==> config.mk <==
export PLATFORM = ihp-sg13g2
export DESIGN_NAME = kiwi_biu_arb
export DESIGN_NICKNAME = d
export VERILOG_FILES = /design/src/rtl/kiwi_biu_arb.sv
export SDC_FILE = /design/constraint.sdc
export NUM_CORES = 1
export LEC_CHECK = 0
export ABC_AREA = 1
export BUFFER_PORTS_ARGS = -buffer_cell sg13g2_buf_2
export CORE_AREA = 18 18 172 175
export CTS_CLUSTER_DIAMETER = 50
export DETAILED_ROUTE_END_ITERATION = 7
export DIE_AREA = 0 0 190 193
export PLACE_DENSITY = 0.65
export SYNTH_ARGS = -nofsm -noshare
export SYNTH_HDL_FRONTEND = slang
export SYNTH_SLANG_ARGS = --single-unit
==> constraint.sdc <==
create_clock -name clk -period 3.03 [get_ports clk]
set_clock_uncertainty 0.1 [all_clocks]
set_input_delay 0.303 -clock clk [delete_from_list [all_inputs] [get_ports clk]]
set_output_delay 0.303 -clock clk [all_outputs]
set_load 0.01 [all_outputs]
==> src/rtl/kiwi_biu_arb.sv <==
// kiwi_biu_arb: shares one memory request/response port between the
// instruction BIU (master 0) and the data BIU (master 1).
//
// Requests are arbitrated round-robin. A grant is held until the memory
// accepts it. Issuers are recorded in an in-order ID FIFO so that each
// response is routed back to the master that made the request.
//
// Optional build macro KIWI_BIU_ARB_DPRIO_EN: fixed priority, so that the
// dbiu (master 1) always wins a tie. A grant that is already held still
// cannot be preempted.
//
// Grant lock state:
//   lock_q | meaning
//   -------+-------------------------------------------------------------
//   0      | free: the selection follows the arbitration rule
//   1      | held: a request was presented but not accepted; lock_id_q
//          | stays selected until memory accepts the request
module kiwi_biu_arb #(
    parameter int AW          = 64,
    parameter int DW          = 64,
    parameter int OUTSTANDING = 4
) (
    input  logic                  clk,
    input  logic                  rst_n,
    input  logic [1:0]            m_req_valid,
    output logic [1:0]            m_req_ready,
    input  logic [1:0]            m_req_we,
    input  logic [2*AW-1:0]       m_req_addr,
    input  logic [2*DW-1:0]       m_req_wdata,
    input  logic [2*(DW/8)-1:0]   m_req_wstrb,
    output logic [1:0]            m_rsp_valid,
    output logic [DW-1:0]         m_rsp_rdata,
    output logic                  s_req_valid,
    input  logic                  s_req_ready,
    output logic                  s_req_we,
    output logic [AW-1:0]         s_req_addr,
    output logic [DW-1:0]         s_req_wdata,
    output logic [DW/8-1:0]       s_req_wstrb,
    input  logic                  s_rsp_valid,
    input  logic [DW-1:0]         s_rsp_rdata,
    output logic                  orphan_rsp
);

    localparam int PW = $clog2(OUTSTANDING);
    localparam int CW = PW + 1;
    localparam int SW = DW / 8;

    logic                   lock_q, lock_d;
    logic                   lock_id_q, lock_id_d;
`ifndef KIWI_BIU_ARB_DPRIO_EN
    logic                   rr_ptr_q, rr_ptr_d;
`endif
    logic [OUTSTANDING-1:0] id_q, id_d;
    logic [PW-1:0]          wr_ptr_q, wr_ptr_d;
    logic [PW-1:0]          rd_ptr_q, rd_ptr_d;
    logic [CW-1:0]          count_q, count_d;
    logic                   full_q, full_d;
    logic                   orphan_q, orphan_d;

    logic                   sel;
    logic                   req_ok;
    logic                   accept;
    logic                   fifo_empty;
    logic                   pop;
    logic                   head_id;

    // Choose the master: a held grant wins; otherwise arbitrate the ties.
    always_comb begin
        sel = 1'b0;
        if (lock_q) begin
            sel = lock_id_q;
        end else if (&m_req_valid) begin
`ifdef KIWI_BIU_ARB_DPRIO_EN
            sel = 1'b1;
`else
            sel = ~rr_ptr_q;
`endif
        end else begin
            sel = m_req_valid[1];
        end
    end

    // Forward the selected request. The outputs are forced idle while reset is held.
    always_comb begin
        req_ok      = m_req_valid[sel] & ~full_q;
        accept      = req_ok & s_req_ready;
        s_req_valid = req_ok & rst_n;
        s_req_we    = sel ? m_req_we[1] : m_req_we[0];
        s_req_addr  = sel ? m_req_addr[2*AW-1:AW] : m_req_addr[AW-1:0];
        s_req_wdata = sel ? m_req_wdata[2*DW-1:DW] : m_req_wdata[DW-1:0];
        s_req_wstrb = sel ? m_req_wstrb[2*SW-1:SW] : m_req_wstrb[SW-1:0];
        m_req_ready = 2'b00;
        if (rst_n && !full_q && s_req_ready) begin
            m_req_ready[sel] = 1'b1;
        end
    end

    // Route each memory response to the oldest outstanding issuer.
    always_comb begin
        fifo_empty  = (count_q == '0);
        pop         = s_rsp_valid & ~fifo_empty;
        head_id     = id_q[rd_ptr_q];
        m_rsp_rdata = s_rsp_rdata;
        m_rsp_valid = 2'b00;
        if (pop) begin
            m_rsp_valid[head_id] = 1'b1;
        end
    end

    // Next state for the grant lock, the arbitration pointer, the ID FIFO and the orphan flag.
    always_comb begin
        lock_d    = lock_q;
        lock_id_d = lock_id_q;
        if (accept) begin
            lock_d = 1'b0;
        end else if (req_ok) begin
            lock_d    = 1'b1;
            lock_id_d = sel;
        end

`ifndef KIWI_BIU_ARB_DPRIO_EN
        rr_ptr_d = rr_ptr_q;
        if (accept) begin
            rr_ptr_d = sel;
        end
`endif

        id_d     = id_q;
        wr_ptr_d = wr_ptr_q;
        rd_ptr_d = rd_ptr_q;
        if (accept) begin
            id_d[wr_ptr_q] = sel;
            wr_ptr_d       = wr_ptr_q + PW'(1);
        end
        if (pop) begin
            rd_ptr_d = rd_ptr_q + PW'(1);
        end

        count_d = count_q;
        case ({accept, pop})
            2'b10:   count_d = count_q + CW'(1);
            2'b01:   count_d = count_q - CW'(1);
            default: count_d = count_q;
        endcase

        // full is taken from the registered count, so a pop frees a slot one cycle later.
        full_d   = (count_d == CW'(OUTSTANDING));
        orphan_d = orphan_q | (s_rsp_valid & fifo_empty);
    end

    // State registers, cleared asynchronously by rst_n.
    always_ff @(posedge clk or negedge rst_n) begin
        if (!rst_n) begin
            lock_q    <= 1'b0;
            lock_id_q <= 1'b0;
`ifndef KIWI_BIU_ARB_DPRIO_EN
            rr_ptr_q  <= 1'b1;
`endif
            id_q      <= '0;
            wr_ptr_q  <= '0;
            rd_ptr_q  <= '0;
            count_q   <= '0;
            full_q    <= 1'b0;
            orphan_q  <= 1'b0;
        end else begin
            lock_q    <= lock_d;
            lock_id_q <= lock_id_d;
`ifndef KIWI_BIU_ARB_DPRIO_EN
            rr_ptr_q  <= rr_ptr_d;
`endif
            id_q      <= id_d;
            wr_ptr_q  <= wr_ptr_d;
            rd_ptr_q  <= rd_ptr_d;
            count_q   <= count_d;
            full_q    <= full_d;
            orphan_q  <= orphan_d;
        end
    end

    assign orphan_rsp = orphan_q;

endmodule

==> metrics.md, run 1 <==
| Metric | Value |
|---|---|
| TAP cells | `0` |
| Total track usage | `0.0897` |
| Post-synth top area share | `0.536` |
| Nets | `1,037` |
| Metal2 wire length | `13,900 um` |
| Core area | `23,800 sq um` |
| Setup Viol. Count Final | `0` |
| Final Hold Viols | `0` |
| Metal3 wire len | `11,300 um` |
| Number of hold buffers added after CTS | `0` |
| Root cell of the clock tree | `buf_8` |
| Die width | `around 190 um` |
| Slowest stage delay, CP | `between 200 and 300 ps` |
| WL Metal4 | `~860 um` |
| Fmax | `508 MHz` |
| Worst Path Max Fanout | `8` |
| CTS tree | `built` |
| Outcome | `completed` |
| Post-CTS Setup Repair Bufs | `0` |
| Area contributors post-synth | `mux2_1 54%, dfrbpq_1 17%, buf_1 11%, buf_2 2.5%, nand2_1 2.2%` |
| Latest clock arrival within the worst-skew pair | `130 ps` |
| HP Class | `reg2reg` |
| Fill count | `approximately 1,600` |
| Syn Area/Cell | `14.5 sq um` |
| Fin crit period | `approximately 2000 ps` |
| Distinct cell type count after synthesis | `22` |
| Max-slew violations | `0` |
| Synth Register Bits | `16` |
| Max-fanout violation count | `0` |
| Max stage delay cell, worst path | `buf_1` |
| Detailed placement HPWL | `25,100 um` |
| DRT Pass-1 Iters | `4` |
| Synth warn | `1` |
| Worst Setup Path Type | `in2out` |
| Routed len/inst | `38.6 um` |
| # Max-Cap Violations | `0` |
| Top sig layer | `Metal5` |
| Vias per cell | `5.31` |
| Pre-CTS setup slack | `between 1000 and 1500 ps` |
| CTS Buf Count | `5` |
| Final Cycle Share | `0.650` |
| Synthesized area | `4630 sq um` |
| Post-route setup slack | `1060 ps` |
| Lkg Pwr | `1040 nW` |
| CTS max path bufs | `2` |
| Diode count | `0` |
| Via count | `approximately 3,700` |
| Critical path's top delay family | `buffers and inverters` |
| Register area share after synthesis | `0.169` |
| CP required | `2630 ps` |
| Final setup TNS | `0 ps` |
| Starting density of the core | `0.195` |
| Max_slew headroom | `0.863` |
| GPL Wtd Cong | `0.624` |
| First-pass GRT wire length | `approximately 35,000 um` |
| Post-route antenna net violation count | `0` |
| Die height | `193 um` |
| Row count | `41` |
| Final wirelength | `around 27,000 um` |
| Layout cell share with drive strength beyond 1 | `0.643` |
| TritonCTS Sinks | `16` |
| Worst Tran Pin Value | `344 ps` |
| Worst VDD drop | `2.83 mV` |
| CP Capture Type | `output port` |
| Syn nets | `between 600 and 700` |
| CP Launch Type | `input port` |
| Vias in the first global route | `3,844` |
| Synthesis-to-finish area growth | `76.0%` |
| Worst-path cell chain | `buf_2 > inv_2 > nor2_1 > nand2_2 > nand2_1 > buf_2 > buf_1 > buf_1 > mux2_1 > buf_2` |
| Post-CTS sizing | `0` |
| Initial antenna violation count | `0` |
| Buf/Inv on CP | `6` |
| Clk pin slew, worst setup/hold paths | `20 ps` |
| H-tree levels | `2` |
| Largest net degree at the start of global routing | `9` |
| RSZ-0062 raised after global routing | `false` |
| DRT iter0 DRCs | `164` |
| Overflow after GRT | `0` |
| Final Util | `0.343` |
| DRC | `0` |
| Cell taking the most area after synthesis | `mux2_1` |
| Die ar. | `36,700 sq um` |
| Power Density | `~310 nW/um^2` |
| Cell count after synthesis | `approximately 320` |
| # IOs | `551` |
| Port Buffers | `about 420` |
| Crit-path most repeated cell | `buf_2` |
| Crit path DAT | `1570 ps` |
## through the flow
stage               hold WS (ps)  std cells  power, W  instance area, sq um
global placement             171        686   0.00238                  8040
detailed placement           172        686   0.00240                  8040
floorplan                    160        319   0.00167                  4630
finish                       174        691   0.00255                  8150
global route                 187        691   0.00272                  8150
CTS                          178        691   0.00258                  8150
## cells by family after synthesis
logic type      synth area share
compound gates            0.0235
simple gates              0.0951
mux                        0.536
buf+inv                    0.157
flops                      0.169
xor+xnor                  0.0188
## flip-flops by register name, summed over array words and instances (netlist names)
name        count
id_q            4
count_q         3
full_q          1
wr_ptr_q        2
lock_id_q       1
rd_ptr_q        2
lock_q          1
rr_ptr_q        1
orphan_rsp      1
## worst reg2reg max path: stages (launching register included)
cell and delay (ps):
dfrbpq_1 190, nand2_2 50, inv_1 30, a21oi_1 150, nand3_1 350, nand2_2 80, nand2_2 60, xnor2_1 120
nand2_2 80, nor2_2 40
## layer usage
layer / up-vias / track usage
Metal5: - / 0.00838
Metal4: 30 / 0.0118
Metal3: 111 / 0.137
Metal2: 1742 / 0.211
Metal1: 1788 / -
## power by group
group          internal, W  switching (W)  total [W]
Sequential        0.000430      0.0000458   0.000476
Clock             0.000121      0.0000543   0.000176
Combinational      0.00106       0.000844    0.00190
## area by class of cell
type,instances,area [sq um],area share
Clock buffer,5,118,0.0145
Inverter,17,102,0.0125
Multi-Input combinational cell,204,3120,0.383
Sequential cell,16,784,0.0961
Timing Repair Buffer,449,4030,0.494
## path summary, 6_finish.rpt
path | cells after the start | end | start | slack (ps)
max in group asynchronous | 2 | wr_ptr_q[0]$_DFFE_PN0P_ | rst_n | 2300
max reg2reg | 9 | full_q$_DFF_PN0_ | lock_q$_DFFE_PN0P_ | 1650
min | 1 | wr_ptr_q[0]$_DFFE_PN0P_ | wr_ptr_q[0]$_DFFE_PN0P_ | 170
min in group asynchronous | 2 | id_q[0]$_DFFE_PN0P_ | rst_n | 510
max | 10 | s_req_wdata[2] | m_req_valid[1] | 1060
min reg2reg | 1 | wr_ptr_q[0]$_DFFE_PN0P_ | wr_ptr_q[0]$_DFFE_PN0P_ | 170
## placed cells by master (no fill, tap or decap)
master	Yosys	layout
a21oi_1	5	5
and3_1	1	1
buf_1	68	25
buf_2	13	424
buf_8	0	5
dfrbpq_1	16	16
inv_1	14	14
inv_2	2	2
inv_4	1	1
mux2_1	137	137
nand2_1	14	14
nand2_2	8	8
nand2b_1	2	2
nand3_1	9	9
nand4_1	1	1
nor2_1	6	6
nor2_2	3	3
nor2b_1	2	2
nor2b_2	1	1
nor4_1	2	2
o21ai_1	7	7
xnor2_1	6	6
## Yosys cell counts
| cell type | count |
|---|---|
| nand2_2 | 8 |
| nand4_1 | 1 |
| mux2_1 | 137 |
| a21oi_1 | 5 |
| nor2b_1 | 2 |
| nor2b_2 | 1 |
| nand3_1 | 9 |
| inv_2 | 2 |
| buf_4 | 1 |
| buf_2 | 13 |
| buf_1 | 68 |
| nand2b_1 | 2 |
| nor4_1 | 2 |
| nor2_1 | 6 |
| inv_1 | 14 |
| inv_4 | 1 |
| dfrbpq_1 | 16 |
| xnor2_1 | 6 |
| nor2_2 | 3 |
| and3_1 | 1 |
| o21ai_1 | 7 |
| nand2_1 | 14 |
Note: power is estimated with default switching activity, not from simulation.
==> run 2, diff against run 1 <==
Settings changed: CORE_AREA 18 18 172 175 to 18 18 170 173, DIE_AREA 0 0 190 193 to 0 0 188 191, PLACE_DENSITY 0.65 to 0.66.
Clock period 3.03 ns to 1.9 ns, I/O delays scaled along.
==> run 2 against run 1 <==
Sequential power increased by 59%. Sequential share of layout area shrank 0.11 points. Combinational power increased by 65%. Flip-flop and latch count unchanged. Critical endpoint is now s_req_addr[31]. Largest power group unchanged. Highest routed layer unchanged.
==> metrics.md, run 2 (synthesis gave the netlist of run 1 again) <==
| Metric | Value |
|---|---|
| Diode count | `0 (unchanged)` |
| Largest net degree at the start of global routing | `9 (unchanged)` |
| Layout cell share with drive strength beyond 1 | `0.648 (+0.00587)` |
| Vias per cell | `5.10 (-4.0%)` |
| Die width | `188 um (-1.1%)` |
| RSZ-0062 raised after global routing | `false` |
| Routed len/inst | `36.9 um (-4.4%)` |
| Slowest stage delay, CP | `220 ps (-40 ps)` |
| Worst Setup Path Type | `reg2out` |
| Top Registers | `id_q (4), count_q (3)` |
| Outcome | `completed` |
| HP Class | `in2async` |
| First-pass GRT wire length | `34,200 um (-2.1%)` |
| DRT iter0 DRCs | `145 (-12%)` |
| Post-route antenna net violation count | `0 (unchanged)` |
| Row count | `40 (-2.4%)` |
| Clk pin slew, worst setup/hold paths | `20 ps (about the same)` |
| Worst Tran Pin Value | `324 ps (-19.6 ps)` |
| Starting density of the core | `0.202 (+0.00739)` |
| Number of hold buffers added after CTS | `0 (unchanged)` |
| Core area | `22,900 sq um (-3.7%)` |
| Commonest non-fill, non-tap cell in the layout | `buf_2` |
| Die ar. | `35,900 sq um (-2.1%)` |
| # Max-Cap Violations | `0 (unchanged)` |
| Worst VDD drop | `11.0 mV (+290%)` |
| DRT Pass-1 Iters | `4 (unchanged)` |
| Worst-path cell chain | `nor2_1 > nand2_2 > nand2_1 > buf_8 > buf_1 > buf_1 > mux2_1 > buf_2` |
| Largest Register | `id_q` |
| Via count | `3,539 (-3.6%)` |
| DRC | `0 (unchanged)` |
| Final setup TNS | `0 ps (unchanged)` |
| Most frequent cells in the layout | `426 x buf_2, 137 x mux2_1, 22 x buf_1, 16 x dfrbpq_1` |
| Max reg flops | `4 (unchanged)` |
| Nets | `1,040 (+0.29%)` |
| Lkg Pwr | `985 nW (-5.2%)` |
| GPL Wtd Cong | `0.761 (+22%)` |
| Setup Viol. Count Final | `0 (unchanged)` |
| Crit path DAT | `1320 ps (-250 ps)` |
| Final Cycle Share | `0.846` |
| Final Util | `0.359 (+0.0170)` |
| Power Density | `507 nW/um^2 (+62%)` |
| Fin cells | `694 (+0.43%)` |
| Fin crit period | `between 1500 and 2000 ps` |
| CP Capture Type | `output port` |
| Fill count | `1,491 (-5.8%)` |
| Final Power | `0.00418 W (+64%)` |
| Fmax | `~620 MHz` |
| Max-slew violations | `0 (unchanged)` |
| Initial antenna violation count | `0 (unchanged)` |
| CTS max path bufs | `2 (unchanged)` |
| Max_slew headroom | `0.871 (+0.00781)` |
| Final wirelength | `25,600 um (-4.0%)` |
| Overflow after GRT | `0 (unchanged)` |
| H-tree levels | `2 (unchanged)` |
| Port Buffers | `422 (unchanged)` |
| CP required | `1610 ps (-1020 ps)` |
| Cells after DPL | `689 (+0.44%)` |
| Final Hold Viols | `0 (unchanged)` |
| CP Launch Type | `flop` |
| Total track usage | `0.0881 (-0.00166)` |
| Max stage delay cell, worst path | `buf_1` |
| Detailed placement HPWL | `24,100 um (-3.9%)` |
| CTS tree | `built` |
| TritonCTS Sinks | `16 (unchanged)` |
| Max-fanout violation count | `0 (unchanged)` |
| Post-CTS Setup Repair Bufs | `0 (unchanged)` |
| Die height | `191 um (-1.0%)` |
| TAP cells | `0 (unchanged)` |
| Vias in the first global route | `3,764 (-2.1%)` |
| Root cell of the clock tree | `buf_8` |
| Worst Path Max Fanout | `7 (-1)` |
| Latest clock arrival within the worst-skew pair | `140 ps (about the same)` |
| Post-CTS sizing | `0 (unchanged)` |
| # IOs | `551 (unchanged)` |
| CTS Buf Count | `5 (unchanged)` |
| Crit-path most repeated cell | `buf_1` |
| Synthesis-to-finish area growth | `77.9%` |
[run 2: layout make-up]
type / count / area [sq um] / area share
flip-flops and latches: 16 / 784 / 0.0951
inverters: 17 / 102 / 0.0123
clock buffers: 5 / 118 / 0.0143
multi-input cells: 204 / 3120 / 0.379
repair buffers: 452 / 4120 / 0.500
[run 2: per-stage QoR]
stage | worst slack, ps | cell area, sq um | hold slack, ps
2_1_floorplan | 714 | 4630 | 160
3_3_place_gp | 377 | 8130 | 172
3_5_place_dp | 345 | 8130 | 181
4_1_cts | 276 | 8240 | 132
5_1_grt | 169 | 8240 | 132
6_report | 293 | 8240 | 134
[run 2: critical path: cells and delay by family (launching register included)]
kind | cells | cell delay [ps]
muxes | 1 | 210
and+or+nand+nor | 3 | 240
DFF | 1 | 190
buffers and inverters | 4 | 540
[run 2: report_power, final]
part / internal, W / switching [W] / total (W)
combinational: 0.00177 / 0.00137 / 0.00314
clock: 0.000193 / 0.0000876 / 0.000281
sequential: 0.000686 / 0.0000723 / 0.000759
[run 2: final timing paths]
kind	startpoint	end	slack (ps)	cells past startpoint
max	lock_q$_DFFE_PN0P_	s_req_addr[31]	290	8
max in group asynchronous	rst_n	wr_ptr_q[0]$_DFFE_PN0P_	1270	2
min reg2reg	orphan_rsp$_DFF_PN0_	orphan_rsp$_DFF_PN0_	180	1
max reg2reg	lock_q$_DFFE_PN0P_	full_q$_DFF_PN0_	530	9
min	rst_n	id_q[0]$_DFFE_PN0P_	130	1
min in group clk	s_rsp_valid	orphan_rsp$_DFF_PN0_	150	3
[run 2: metal layers]
| metal | routed length [um] | part of all wire | track usage | vias up |
|---|---|---|---|---|
| Metal4 | 701 | 0.027 | 0.00490 | 8 |
| Metal5 | 150 | 0.0059 | 0.00193 | - |
| Metal2 | 13300 | 0.52 | 0.210 | 1679 |
| Metal1 | - | - | - | 1792 |
| Metal3 | 11500 | 0.45 | 0.144 | 60 |
